**config.mk**
```make
export PLATFORM = ihp-sg13g2
export DESIGN_NAME = stopwatch_bcd_counter
export DESIGN_NICKNAME = d
export VERILOG_FILES = /design/src/rtl/stopwatch_bcd_counter.sv
export SDC_FILE = /design/constraint.sdc
export NUM_CORES = 1
export LEC_CHECK = 0
export ABC_AREA = 1
export BUFFER_PORTS_ARGS = -buffer_cell sg13g2_buf_2
export CAP_MARGIN = 15
export CORE_ASPECT_RATIO = 1.2
export CORE_UTILIZATION = 30
export CTS_CLUSTER_DIAMETER = 80
export CTS_CLUSTER_SIZE = 7
export DETAILED_ROUTE_END_ITERATION = 12
export SLEW_MARGIN = 30
export SYNTH_ARGS = -nofsm -noshare
export SYNTH_HDL_FRONTEND = slang
export SYNTH_SLANG_ARGS = --single-unit
export TNS_END_PERCENT = 20
```
**constraint.sdc**
```tcl
create_clock -name clk -period 2.1 [get_ports clk]
set_input_delay 0.42 -clock clk [delete_from_list [all_inputs] [get_ports clk]]
set_output_delay 0.42 -clock clk [all_outputs]
set_load 0.05 [all_outputs]
```
**src/rtl/stopwatch_bcd_counter.sv**
```systemverilog
// MM:SS stopwatch core: button edge detect, IDLE/RUN/HOLD run control,
// one-second prescaler and a four-digit BCD chain with registered outputs.
module stopwatch_bcd_counter #(
  parameter int TICK_DIV = 1
) (
  input  logic       clk,
  input  logic       rst,
  input  logic       start_stop,
  input  logic       clear,
  output logic [3:0] sec_ones,
  output logic [3:0] sec_tens,
  output logic [3:0] min_ones,
  output logic [3:0] min_tens,
  output logic       running,
  output logic       tick,
  output logic       wrap
);

  localparam int PW = (TICK_DIV > 1) ? $clog2(TICK_DIV) : 1;
  localparam logic [PW-1:0] PRE_MAX = PW'(TICK_DIV - 1);

  typedef enum logic [1:0] {IDLE = 2'd0, RUN = 2'd1, HOLD = 2'd2} state_e;

  state_e          state_q, state_d;
  logic            ss_prev_q;
  logic [PW-1:0]   pre_q, pre_d;
  logic [3:0]      s1_q, s1_d, s10_q, s10_d, m1_q, m1_d, m10_q, m10_d;
  logic            running_q, running_d;
  logic            tick_q, tick_d;
  logic            wrap_q, wrap_d;
  logic            rise, clr_act, adv, inc;

  // Run control: next state, clear action and prescaler/increment qualifiers.
  always_comb begin
    rise    = start_stop & ~ss_prev_q;
    state_d = state_q;
    clr_act = 1'b0;
    case (state_q)
      IDLE: if (rise) state_d = RUN;
      RUN: begin
        if (clear)     clr_act = 1'b1;   // stays RUN, rise ignored
        else if (rise) state_d = HOLD;
      end
      HOLD: begin
        if (clear) begin
          clr_act = 1'b1;
          state_d = IDLE;
        end else if (rise) begin
          state_d = RUN;
        end
      end
      default: state_d = IDLE;
    endcase
    adv       = (state_q == RUN) & ~rise & ~clear;
    inc       = adv & (pre_q == PRE_MAX);
    running_d = (state_d == RUN);
  end

  // Prescaler: counts while running undisturbed, holds in HOLD so a
  // partial second survives a pause.
  always_comb begin
    pre_d = pre_q;
    if (clr_act)  pre_d = '0;
    else if (inc) pre_d = '0;
    else if (adv) pre_d = pre_q + 1'b1;
  end

  // BCD ripple chain, one step per increment; wrap flags the full rollover.
  always_comb begin
    s1_d   = s1_q;
    s10_d  = s10_q;
    m1_d   = m1_q;
    m10_d  = m10_q;
    wrap_d = 1'b0;
    tick_d = inc;
    if (clr_act) begin
      s1_d  = '0;
      s10_d = '0;
      m1_d  = '0;
      m10_d = '0;
    end else if (inc) begin
      if (s1_q >= 4'd9) begin
        s1_d = '0;
        if (s10_q >= 4'd5) begin
          s10_d = '0;
          if (m1_q >= 4'd9) begin
            m1_d = '0;
            if (m10_q >= 4'd5) begin
              m10_d  = '0;
              wrap_d = 1'b1;
            end else begin
              m10_d = m10_q + 4'd1;
            end
          end else begin
            m1_d = m1_q + 4'd1;
          end
        end else begin
          s10_d = s10_q + 4'd1;
        end
      end else begin
        s1_d = s1_q + 4'd1;
      end
    end
  end

  // State and output registers; ss_prev resets high so a held button is inert.
  always_ff @(posedge clk) begin
    if (rst) begin
      state_q   <= IDLE;
      ss_prev_q <= 1'b1;
      pre_q     <= '0;
      s1_q      <= '0;
      s10_q     <= '0;
      m1_q      <= '0;
      m10_q     <= '0;
      running_q <= 1'b0;
      tick_q    <= 1'b0;
      wrap_q    <= 1'b0;
    end else begin
      state_q   <= state_d;
      ss_prev_q <= start_stop;
      pre_q     <= pre_d;
      s1_q      <= s1_d;
      s10_q     <= s10_d;
      m1_q      <= m1_d;
      m10_q     <= m10_d;
      running_q <= running_d;
      tick_q    <= tick_d;
      wrap_q    <= wrap_d;
    end
  end

  assign sec_ones = s1_q;
  assign sec_tens = s10_q;
  assign min_ones = m1_q;
  assign min_tens = m10_q;
  assign running  = running_q;
  assign tick     = tick_q;
  assign wrap     = wrap_q;

endmodule

```
# After elaboration in Yosys (flattened, before gate mapping)
# Cells that the tools add are included.
[word_totals]
out_inout_bits = 19
register_bits = 23
inputBits = 4
[op_classes]
order_cmp = 4
reduce_logical = 8
n_mux = 12
eq_ne = 3
n_bitwise = 12
addsub = 5
[op_table]
columns = ["cell", "n"]
rows = [
  ["adder 4 x 1 -> 4 bit (second input constant)", 4],
  ["two-way mux 4 bit", 4],
  ["greater-or-equal comparator 4 x 3 -> 1 bit (second input constant)", 2],
  ["greater-or-equal comparator 4 bit (second input constant)", 2],
  ["two-way mux 2 bit", 4],
  ["inverter 1 bit", 8],
  ["one-hot mux 2 bit (3 select lines)", 1],
  ["OR reduction 6 bit", 1],
  ["AND 1 bit", 4],
  ["equality test 2 x 1 -> 1 bit (second input constant)", 2],
  ["AND reduction 4 bit", 1],
  ["OR reduction 2 bit", 2],
  ["two-way mux 1 bit", 3],
  ["AND reduction 3 bit", 1],
  ["OR reduction 3 bit", 1],
  ["equality test 2 bit (second input constant)", 1],
  ["logical NOT 2 bit", 1],
  ["AND reduction 2 bit", 1],
  ["adder 1 bit (second input constant)", 1],
]

# Logic depth before layout (Yosys ltp)
# Gate-level depths: netlist of the first run.
[logic_depth]
ltp_word = 8
mapped_depth = 8

# Least setup slack after synthesis of the first run
# Ideal clock, no wire load.
[synth_path]
path_type = "in2reg"
startpoint = "in start_stop"
endpoint = "reg m1_q[0] (netlist: min_ones[0])"
setup_slack_ns = 0.978
setup_time_ns = 0.120
path_stages = 6
n_path_buf = 1
required_ns = 1.980
arrival_ns = 1.003
cell_sequence = "a21oi_1 > nand3_1 > buf_2 > nor3_2 > xnor2_1 > nor2_1"
[synth_via]
elab_chain_len = 6
[synth_lines]
columns = ["item", "line_no", "rtl"]
rows = [
  ["from (decl)", "8", "input logic start_stop,"],
  ["AND 1 bit", "35", "rise = start_stop & ~ss_prev_q;"],
  ["inverter 1 bit", "54", "adv = (state_q == RUN) & ~rise & ~clear;"],
  ["AND 1 bit (2 in a row)", "54", ""],
  ["AND 1 bit", "55", "inc = adv & (pre_q == PRE_MAX);"],
  ["AND reduction 3 bit (no line)", "-", ""],
  ["to (signal assigned)", "125", "m1_q <= m1_d;"],
  ["to (decl)", "27", "logic [3:0] s1_q, s1_d, s10_q, s10_d, m1_q, m1_d, m10_q, m10_d;"],
]
# Every way passes these cells.
# A chain may end at the register's enable or synchronous reset.

# Worst setup path after layout of the first run
[layout_path]
startpoint = "in start_stop"
endpoint = "reg m1_q[2] (netlist: min_ones[2])"
# Same word-level chain as after synthesis.

==> results of run 1 <==
[metal layers]
layer / up-vias / GRT usage [%] / share of wire, %
Metal5: - / 0 / 0
Metal4: 0 / 0.03697 / 0.92
Metal3: 10 / 5.253 / 41
Metal2: 345 / 9.168 / 58
Metal1: 500 / - / -
[layout make-up]
type / count / share of cell area, %
clock buffers: 5 / 3.192
inverters: 22 / 5.666
multi-input cells: 83 / 32.72
flip-flops and latches: 20 / 43.10
tie cells: 22 / 7.023
repair buffers: 21 / 8.300
[worst max path at each step]
| stage | start | endpoint | slack [ns] | cells after the start |
|---|---|---|---|---|
| after floorplan | start_stop | min_ones[0] | 0.98 | 6 |
| after global placement | start_stop | min_ones[2] | 0.69 | 7 |
| after detailed placement | clear | min_ones[2] | 0.66 | 7 |
| after CTS | clear | min_ones[2] | 0.87 | 7 |
| after global routing | start_stop | min_ones[2] | 0.77 | 7 |
| final | start_stop | min_ones[2] | 0.87 | 7 |
[power by group through the flow]
stage	logic (mW)	registers (mW)	clock network [mW]
after global routing	0.0375	0.519	0.190
after detailed placement	0.0330	0.525	0
after global placement	0.0330	0.525	0
final	0.0333	0.519	0.168
after CTS	0.0330	0.519	0.174
after floorplan	0.0219	0.529	0
[state kept, by name (all words and copies together), names as in the netlist]
name and flops:
ss_prev_q 1, sec_tens 3, pre_q 1, min_ones 4
sec_ones 4, tick 1, min_tens 3, wrap 1
state_q 2
[critical path, delay by kind of cell]
kind	cells	cell delay, ns
AO/OA/AOI/OAI	2	0.20
buffers and inverters	1	0.06
AND/OR/NAND/NOR	4	0.63
[stage by stage]
stage | setup slack (ns) | cells
final | 0.8695 | 173
after global routing | 0.7690 | 173
after CTS | 0.8664 | 173
after detailed placement | 0.6627 | 168
after global placement | 0.6864 | 168
after floorplan | 0.9778 | 151
[synth_stat cells, types with 2 or more instances]
cell type	count	area, um^2
nor3_2	2	32.66
nand2_2	2	21.77
nor2_1	15	108.9
nand3_1	6	54.43
buf_1	2	14.52
inv_1	19	103.4
nand4_1	4	43.55
dfrbpq_1	20	979.8
o21ai_1	8	72.58
nor2_2	2	21.77
nand2_1	16	116.1
inv_2	2	14.52
xnor2_1	3	43.55
nor3_1	4	36.29
buf_2	2	18.14
a21oi_1	16	145.2
nand2b_1	2	18.14
[cells by family after synthesis]
logic type	after synthesis
other	2
XOR/XNOR	3
AND/OR/NAND/NOR	56
AO/OA/AOI/OAI	24
buffers and inverters	26
flip-flops	20
==> metrics.md, run 1 <==
| Metric | Value |
|---|---|
| Status | `finished, final reports clean` |
| Fin crit share | `58.60%` |
| Simple-Gate Fraction of Synth Area | `between 20% and 30%` |
| Cell Area, Synth | `0.001900 mm^2` |
| Switch share | `between 10% and 20%` |
| First-pass GRT wire length | `4.802 mm` |
| Worst-Skew Late Latency | `approximately 0.19 ns` |
| Hold crit path type | `reg -> reg` |
| Global router's overall resource usage | `3.501%` |
| Sink Count | `20` |
| Seq/Total Area, Yosys | `around half` |
| Tmin final | `1.231 ns` |
| #FFs+latches synth | `20` |
| Largest family of logic cells by synthesized area | `simple AND/OR/NAND/NOR gates` |
| Initial antenna violation count | `0` |
| Critical path required time | `~2.2 ns` |
| Min Hold Slack | `0.3102 ns` |
| Number of vias per cell | `4.942` |
| Clock Path Buffers | `2` |
| Routability cong. | `0.4573` |
| Post-synthesis mux area share | `0%` |
| Row count | `22` |
| DR vias | `855` |
| Pin count of the biggest net entering global routing | `9` |
| Max Fclk | `812.7 MHz` |
| Post-CTS setup buffers | `0` |
| Headroom to the max-slew limit | `88.57%` |
| Number of I/O pins | `23` |
| Post-route Metal2 wirelength | `1.763 mm` |
| Placeable Area | `0.005988 mm^2` |
| Power Internal | `about 0.61 mW` |
| Arr. time, crit path | `about 1.3 ns` |
| NetSw | `0.1076 mW` |
| Root Buffer | `buf_4` |
| Max VDD drop | `0.001541 V` |
| Worst Tran Pin Value | `0.2867 ns` |
| Power per cell area | `between 300 and 400 mW/mm^2` |
| Resized Gates After CTS | `0` |
| Initial Utilization | `31.73%` |
| Detailed Route WL | `3.029 mm` |
| Cells on worst reg2reg path | `7` |
| Multi-input gate area | `743.9 um^2` |
| R2r setup slk | `a little over 0.9 ns` |
| Post-layout instance area | `between 0.002 and 0.0025 mm^2` |
| Total power | `between 0.7 and 0.8 mW` |
| Pins over their fanout limit | `0` |
| Post-synthesis compound-gate area fraction | `11.46%` |
| Leakage | `235.3 nW` |
| Combinational Power Share | `under 10%` |
| Sequential power share | `72.1%` |
| H-tree depth | `2` |
| Setup Viol. Count Final | `0` |
| Worst setup SP type | `primary input` |
| Grt ovf | `0` |
| Tap cells | `0` |
| Routed Metal4 length | `28 um` |
| Most frequent cells in the layout | `buf_2 (20), dfrbpq_1 (20), tiehi (20)` |
| Routed Antenna Nets | `0` |
| Critical Path End Type | `flip-flop` |
| RSZ-0062 raised after global routing | `false` |
| Ys flop type | `dfrbpq_1` |
| Chip width | `between 100 and 150 um` |
| Number of distinct library cells after synthesis | `23` |
| Setup TNS | `0 ns` |
| Crit Path Category | `in -> reg` |
| Critical-path top delay cell | `nand3_1` |
| TritonCTS buffer count | `5` |
| Post-synthesis xor/xnor area fraction | `2.292%` |
| Clock slew at reported path FFs | `0.04 ns` |
| DRC errors left | `0` |
| # hold bufs at CTS | `0` |
| Max-slew violation count | `0` |
| Synth Warn # | `1` |
| Fin util | `37.97%` |
| Reg2reg end | `min_ones[2]` |
| Die Footprint | `0.01315 mm^2` |
| Port bufs | `20` |
| Hold depth | `2` |
| Max incr delay on CP | `0.25 ns` |
| Post-DP HPWL | `2.355 mm` |
| Area grow syn2layout | `19.68%` |
| Hold Path End | `pre_q` |
| Vias in the first global route | `880` |
| CTS tree | `built` |
| DR WL Metal3 | `1.238 mm` |
| Initial detailed-routing violation count | `32` |
| Worst Clk Skew | `0.002427 ns` |
| Diode count | `0` |
| MaxCap Viol Count | `0` |
| Hold_sp | `pre_q` |
| Share of layout cells above drive strength 1 | `19.65%` |
| Post-layout net count | `approximately 180` |
| Sequential Area | `979.8 um^2` |
| DP Area | `about 0.0022 mm^2` |
| Routed wire per std cell | `17.51 um` |
| Worst R2R Start | `state_q[0]` |
| Mapped Cells | `~130` |
| Critical path, cell by cell | `buf_2, a21oi_1, nand3_1, nor2_2, nand2_2, o21ai_1, nor2_1` |
| Mean post-synth cell area | `between 10 and 15 um^2` |
| Fillers | `between 400 and 500` |
| Hold Vio Cnt, Final | `0` |
| Clock Power Share | `23.3%` |
| CP Max Fanout | `7` |
| Die H | `122.2 um` |
| Drt pass-1 iters | `4` |
Power figures use the tool's default switching activity.
==> run 2, diff against run 1 <==
Clock period 2.1 ns to 1.25 ns, I/O delays scaled along.
==> metrics.md, run 2 (synthesized netlist as in run 1, its figures left out) <==
| Metric | Value |
|---|---|
| Clock Power Share | `23.6% (+0.3 points)` |
| Vias in the first global route | `891 (+1.3%)` |
| Status | `finished, final reports clean` |
| CP Max Fanout | `8 (+1)` |
| Hold Vio Cnt, Final | `0 (unchanged)` |
| Critical path required time | `1.31 ns (-0.87 ns)` |
| Sink Count | `20 (unchanged)` |
| Max-slew violation count | `0 (unchanged)` |
| Chip width | `107.6 um (unchanged)` |
| Number of I/O pins | `23 (unchanged)` |
| RSZ-0062 raised after global routing | `false` |
| Routability cong. | `0.4571 (about the same)` |
| Clock slew at reported path FFs | `0.04 ns (about the same)` |
| MaxCap Viol Count | `0 (unchanged)` |
| Max incr delay on CP | `0.22 ns (-0.03 ns)` |
| Fin util | `38.58% (+0.61 points)` |
| Post-layout net count | `184 (+2.8%)` |
| Row count | `22 (unchanged)` |
| Global router's overall resource usage | `3.647% (+0.15 points)` |
| Grt ovf | `0 (unchanged)` |
| Sequential Area | `979.8 um^2 (unchanged)` |
| Worst R2R Start | `state_q[0]` |
| Worst setup SP type | `flip-flop` |
| Root Buffer | `buf_4` |
| Placeable Area | `0.005988 mm^2 (unchanged)` |
| Resized Gates After CTS | `0 (unchanged)` |
| Cells on worst reg2reg path | `8 (+1)` |
| H-tree depth | `2 (unchanged)` |
| Pin count of the biggest net entering global routing | `9 (unchanged)` |
| Post-CTS setup buffers | `0 (unchanged)` |
| Worst Clk Skew | `0.003274 ns (+0.0008467 ns)` |
| Fin crit share | `88.33%` |
| Die H | `122.2 um (unchanged)` |
| Routed Metal4 length | `31 um (+11%)` |
| DR vias | `894 (+4.6%)` |
| Headroom to the max-slew limit | `89.67% (+1.1 points)` |
| Worst-Skew Late Latency | `0.19 ns (about the same)` |
| # hold bufs at CTS | `0 (unchanged)` |
| CTS tree | `built` |
| Sequential power share | `71.7% (-0.4 points)` |
| Hold_sp | `rst` |
| Most frequent cells in the layout | `buf_2 (20), dfrbpq_1 (20), tiehi (20)` |
| Cell total after placement | `173 (+3.0%)` |
| Final std cells w/o fill | `178 (+2.9%)` |
| Highest metal used | `Metal4` |
| Initial antenna violation count | `0 (unchanged)` |
| R2r setup slk | `0.15 ns (-0.78 ns)` |
| Hold crit path type | `in -> reg` |
| Initial Utilization | `31.73% (unchanged)` |
| Detailed Route WL | `3.048 mm (+0.63%)` |
| Max Fclk | `approximately 900 MHz` |
| Drt pass-1 iters | `4 (unchanged)` |
| Switch share | `15.30% (+0.37 points)` |
| Reg2reg end | `min_ones[3]` |
| Area grow syn2layout | `21.59%` |
| Critical-path top delay cell | `dfrbpq_1` |
| Arr. time, crit path | `1.17 ns (-0.14 ns)` |
| Pins over their fanout limit | `0 (unchanged)` |
| Setup Viol. Count Final | `0 (unchanged)` |
| Bufs and invs on worst path | `3 (+2)` |
| Power Internal | `1.030 mW (+68%)` |
| Routed wire per std cell | `17.12 um (-2.2%)` |
| Setup TNS | `0 ns (unchanged)` |
| Leakage | `233.9 nW (-0.61%)` |
| NetSw | `0.1862 mW (+73%)` |
| Diode count | `0 (unchanged)` |
| Number of vias per cell | `5.022 (+1.6%)` |
| DRC errors left | `0 (unchanged)` |
| Worst path top cell family by delay | `simple AND/OR/NAND/NOR gates` |
| Hold depth | `2 (unchanged)` |
| Hold Path End | `state_q[1]` |
| TritonCTS buffer count | `5 (unchanged)` |
| Power per cell area | `526.7 mW/mm^2 (+66%)` |
| Post-DP HPWL | `2.407 mm (+2.2%)` |
| Post-route Metal2 wirelength | `1.730 mm (-1.9%)` |
| Tap cells | `0 (unchanged)` |
| Tmin final | `1.104 ns` |
| Routed Antenna Nets | `0 (unchanged)` |
| Clock Path Buffers | `2 (unchanged)` |
| Max VDD drop | `0.005982 V (+290%)` |
| Crit Path Category | `reg -> reg` |
| Share of layout cells above drive strength 1 | `19.10% (-0.55 points)` |
| Initial detailed-routing violation count | `39 (+22%)` |
| Min Hold Slack | `0.2142 ns (-0.09605 ns)` |
| First-pass GRT wire length | `4.946 mm (+3.0%)` |
| Fillers | `409 (-0.49%)` |
| Combinational Power Share | `4.8% (+0.2 points)` |
| Multi-input gate area | `743.9 um^2 (unchanged)` |
| Worst Tran Pin Value | `0.2590 ns (-0.02764 ns)` |
| Critical Path End Type | `flip-flop` |
| DR WL Metal3 | `1.287 mm (+4.0%)` |
| Die Footprint | `0.01315 mm^2 (unchanged)` |
| Port bufs | `20 (unchanged)` |
| Critical path, cell by cell | `inv_4, nor2_2, inv_2, nand2b_1, a21oi_1, buf_1, nand2_1, nor2_1` |
-- run 2: cell types whose count changed in the layout (fill, tap and decap cells not counted), sizes merged --
cell / before / now
buf: 26 / 31
-- run 2: through the flow --
stage	area (um^2)	worst slack [ns]	power [mW]
floorplan	2045	0.1449	0.9257
global route	2310	0.03107	1.267
detailed placement	2237	0.08207	0.9391
global placement	2237	0.1030	0.9390
finish	2310	0.1459	1.217
CTS	2310	0.1442	1.227
-- run 2: metal layers --
metal / vias to the layer above / GRT usage, %
Metal1: 513 / -
Metal2: 371 / 9.279
Metal3: 10 / 5.709
Metal4: 0 / 0
Metal5: - / 0
-- run 2: final cells by class --
class,count,share of cell area (%)
sequential,20,42.42
multi-input combinational,83,32.21
timing repair buffer,26,9.741
tie,22,6.913
inverter,22,5.577
clock buffer,5,3.142
-- run 2: worst max-delay path by stage --
| stage | startpoint | end | slack (ns) | cells after the start |
|---|---|---|---|---|
| 2_1_floorplan | state_q[0] | min_ones[0] | 0.14 | 7 |
| 3_3_place_gp | start_stop | min_ones[0] | 0.10 | 6 |
| 3_5_place_dp | start_stop | min_tens[2] | 0.08 | 6 |
| 4_1_cts | state_q[0] | min_tens[2] | 0.14 | 8 |
| 5_1_grt | state_q[0] | min_ones[3] | 0.03 | 8 |
| 6_report | state_q[0] | min_ones[3] | 0.15 | 8 |
-- run 2: worst reg2reg max path: stages (launching register included) --
cell      delay, ns
dfrbpq_1       0.22
inv_4          0.04
nor2_2         0.04
inv_2          0.04
nand2b_1       0.06
a21oi_1        0.18
buf_1          0.22
nand2_1        0.11
nor2_1         0.08
-- run 2: power groups by stage --
stage / Sequential [mW] / Combinational, mW / Clock [mW]
6_report: 0.872 / 0.0580 / 0.287
5_1_grt: 0.871 / 0.0647 / 0.332
4_1_cts: 0.871 / 0.0573 / 0.299
3_5_place_dp: 0.882 / 0.0571 / 0
3_3_place_gp: 0.882 / 0.0570 / 0
2_1_floorplan: 0.889 / 0.0368 / 0
==> run 3, diff against run 2 <==
Settings changed: ABC_AREA 1 to default, CORE_MARGIN from default to 17.
==> metrics.md, run 3 <==
| Metric | Value |
|---|---|
| Synth top area share | `50.56% (-1.0 points)` |
| Ys flop type | `dfrbpq_1` |
| Clock Path Buffers | `2 (unchanged)` |
| Headroom to the max-slew limit | `90.52% (+0.85 points)` |
| MaxCap Viol Count | `0 (unchanged)` |
| Main area contributors after synthesis | `dfrbpq_1 (51%), a21oi_1 (6.6%), nor2_1 (3.4%)` |
| Routed wire per std cell | `19.61 um (+14%)` |
| Pins over their fanout limit | `0 (unchanged)` |
| Worst Tran Pin Value | `0.2376 ns (-0.02144 ns)` |
| Port bufs | `20 (unchanged)` |
| Drt pass-1 iters | `4 (unchanged)` |
| Critical-path top delay cell | `or4_1` |
| First-pass GRT wire length | `5.457 mm (+10%)` |
| Max incr delay on CP | `0.24 ns (+0.02 ns)` |
| Share of layout cells above drive strength 1 | `19.44% (+0.34 points)` |
| Hold Path End | `state_q[0]` |
| Sequential Area | `983.4 um^2 (+0.37%)` |
| Critical Path End Type | `flip-flop` |
| Reg2reg end | `min_tens[0]` |
| Routed Antenna Nets | `0 (unchanged)` |
| Mapped Cells | `118 (-9.9%)` |
| Grt ovf | `0 (unchanged)` |
| Row count | `22 (unchanged)` |
| R2r setup slk | `-0.001 ns (-0.15 ns)` |
| Multi-input gate area | `851.0 um^2 (+14%)` |
| Status | `finished, violations left` |
| Worst R2R Start | `state_q[1]` |
| Post-DP HPWL | `2.617 mm (+8.7%)` |
| CTS tree | `built` |
| Cell Area, Synth | `0.001938 mm^2 (+2.0%)` |
| Initial antenna violation count | `0 (unchanged)` |
| Global router's overall resource usage | `3.858% (+0.21 points)` |
| Fin crit share | `100.1% (+12 points)` |
| Most used cell, CP | `buf_1` |
| H-tree depth | `2 (unchanged)` |
| Fin util | `40.79% (+2.2 points)` |
| Max Fclk | `799.3 MHz (-12%)` |
| DR vias | `960 (+7.4%)` |
| CP Max Fanout | `7 (-1)` |
| Hold depth | `2 (unchanged)` |
| Detailed Route WL | `3.529 mm (+16%)` |
| Number of distinct library cells after synthesis | `31 (+35%)` |
| List of most frequent post-synthesis cells | `dfrbpq_1 (20), a21oi_1 (14), inv_1 (9), nor2_1 (9), nor3_1 (6)` |
| Final worst-path setup slack | `-0.001073 ns (-0.1469 ns)` |
| Cells on worst reg2reg path | `8 (unchanged)` |
| Die H | `122.0 um (-0.11%)` |
| Routability cong. | `0.4670 (+2.2%)` |
| Hold Vio Cnt, Final | `0 (unchanged)` |
| Number of I/O pins | `23 (unchanged)` |
| Tmin final | `1.251 ns (+0.1469 ns)` |
| Critical path, cell by cell | `nand2b_2, or4_1, buf_1, nor4_2, buf_2, buf_1, nand2_1, a21oi_2` |
| RSZ-0062 raised after global routing | `true` |
| Bufs and invs on worst path | `3 (unchanged)` |
| Most common cell in the synthesized netlist | `dfrbpq_1` |
| Worst path top cell family by delay | `simple AND/OR/NAND/NOR gates` |
| Setup Viol. Count Final | `1 (+1)` |
| Hold crit path type | `in -> reg` |
| Mean post-synth cell area | `16.42 um^2 (+13%)` |
| Clock slew at reported path FFs | `0.04 ns (about the same)` |
| Area leader, netlist | `dfrbpq_1` |
| Pin count of the biggest net entering global routing | `9 (unchanged)` |
| Placeable Area | `0.006067 mm^2 (+1.3%)` |
| Die Footprint | `0.01310 mm^2 (-0.36%)` |
| Most frequent cells in the layout | `buf_2 (21), buf_1 (20), tiehi (20)` |
| Power per cell area | `522.3 mW/mm^2 (-0.83%)` |
| Failing checks | `negative setup slack` |
| Fillers | `398 (-2.7%)` |
| Number of vias per cell | `5.333 (+6.2%)` |
| Vias in the first global route | `883 (-0.90%)` |
| Sink Count | `20 (unchanged)` |
| Post-layout net count | `183 (-0.54%)` |
| Tap cells | `0 (unchanged)` |
| Worst-Skew Late Latency | `0.19 ns (about the same)` |
| Hold_sp | `rst` |
| Diode count | `0 (unchanged)` |
| Root Buffer | `buf_4` |
| Most common cell after layout, fill and taps aside | `buf_2` |
| Worst Clk Skew | `0.004131 ns (+0.0008576 ns)` |
| Max-slew violation count | `0 (unchanged)` |
| Max VDD drop | `0.001428 V (-76%)` |
| Worst setup SP type | `flip-flop` |
| DP Area | `0.002310 mm^2 (+3.2%)` |
| Post-Place Worst Slack | `-0.07298 ns (-0.1550 ns)` |
| Post-layout instance area | `0.002475 mm^2 (+7.1%)` |
| Leakage | `231.3 nW (-1.1%)` |
| Seq/Total Area, Yosys | `50.56% (-1.0 points)` |
| Arr. time, crit path | `1.32 ns (+0.15 ns)` |
| Initial detailed-routing violation count | `34 (-13%)` |
| DRC errors left | `0 (unchanged)` |
| #FFs+latches synth | `20 (unchanged)` |
| TritonCTS buffer count | `5 (unchanged)` |
| Crit Path Category | `reg -> reg` |
| Initial Utilization | `31.94% (+0.21 points)` |
| Area grow syn2layout | `27.72%` |
| Synth Warn # | `1 (unchanged)` |
| Chip width | `107.4 um (-0.26%)` |
| Critical path required time | `1.32 ns (about the same)` |
-- run 3: cell types whose count changed in the layout (fill, tap and decap cells not counted), sizes merged, moves of 4 or more --
cell   delta
nand2    -12
nor2      -8
or3       +4
buf      +16
inv      -13
a21o      +5
-- run 3: power by group --
group | internal (mW) | total [mW] | switching [mW]
Clock | 0.174 | 0.325 | 0.151
Sequential | 0.876 | 0.882 | 0.00611
Combinational | 0.0289 | 0.0859 | 0.0569
Total | 1.08 | 1.29 | 0.214
-- run 3: how the worst max path moves through the flow --
stage	endpoint	cells past startpoint	slack, ns	start
after global placement	min_tens[1]	7	-0.03	start_stop
after detailed placement	min_tens[1]	7	-0.07	start_stop
final	min_tens[0]	8	-0.001	state_q[1]
after CTS	min_tens[1]	6	0.01	state_q[1]
after floorplan	min_tens[2]	5	0.02	sec_ones[0]
after global routing	min_tens[0]	8	-0.07	state_q[1]
-- run 3: worst reg2reg max path, stage delays in order, from the launching register on --
cell      delay [ns]
dfrbpq_2        0.19
nand2b_2        0.10
or4_1           0.24
buf_1           0.09
nor4_2          0.13
buf_2           0.14
buf_1           0.09
nand2_1         0.07
a21oi_2         0.07
-- run 3: per-stage QoR --
| stage | TNS [ns] | cells | hold slack (ns) | total power, mW |
|---|---|---|---|---|
| floorplan | 0 | 138 | 0.2662 | 0.9540 |
| global placement | -0.07021 | 164 | 0.2820 | 0.9722 |
| finish | -0.001073 | 180 | 0.2108 | 1.293 |
| detailed placement | -0.1993 | 164 | 0.2843 | 0.9743 |
| CTS | 0 | 172 | 0.2024 | 1.302 |
| global route | -0.1199 | 180 | 0.2010 | 1.345 |
-- run 3: logic make-up (layout without fill, tap and decap cells) --
logic type / after synthesis / after routing / share of synthesized area (%)
compound gates: 26 / 26 / 13.29
xor+xnor: 3 / 3 / 2.247
buf+inv: 14 / 56 / 5.244
flops: 20 / 20 / 50.56
mux: 3 / 3 / 2.809
other cells: 2 / 22 / 0.7491
simple gates: 50 / 50 / 25.09
-- run 3: what timing repair did --
item,in CTS,in global routing
endpoints found under the setup margin,2,10
hold buffers,0,0
setup buffers,0,8
hold endpoints to repair,0,0
pin swaps,1,6
resized for setup,0,3
-- run 3: final cells by class --
cell class                      count  share of cell area, %
Clock buffer                        8                  3.812
Timing Repair Buffer               39                  13.64
Tie cell                           22                  6.452
Sequential cell                    20                  39.74
Inverter                            9                  1.979
Multi-Input combinational cell     82                  34.38
-- run 3: per-layer routing --
metal / vias up / wire length [um] / global-route usage, %
Metal1: 523 / - / -
Metal4: 0 / 183 / 0
Metal3: 32 / 1317 / 4.882
Metal5: - / 0 / 0
Metal2: 405 / 2029 / 11.34
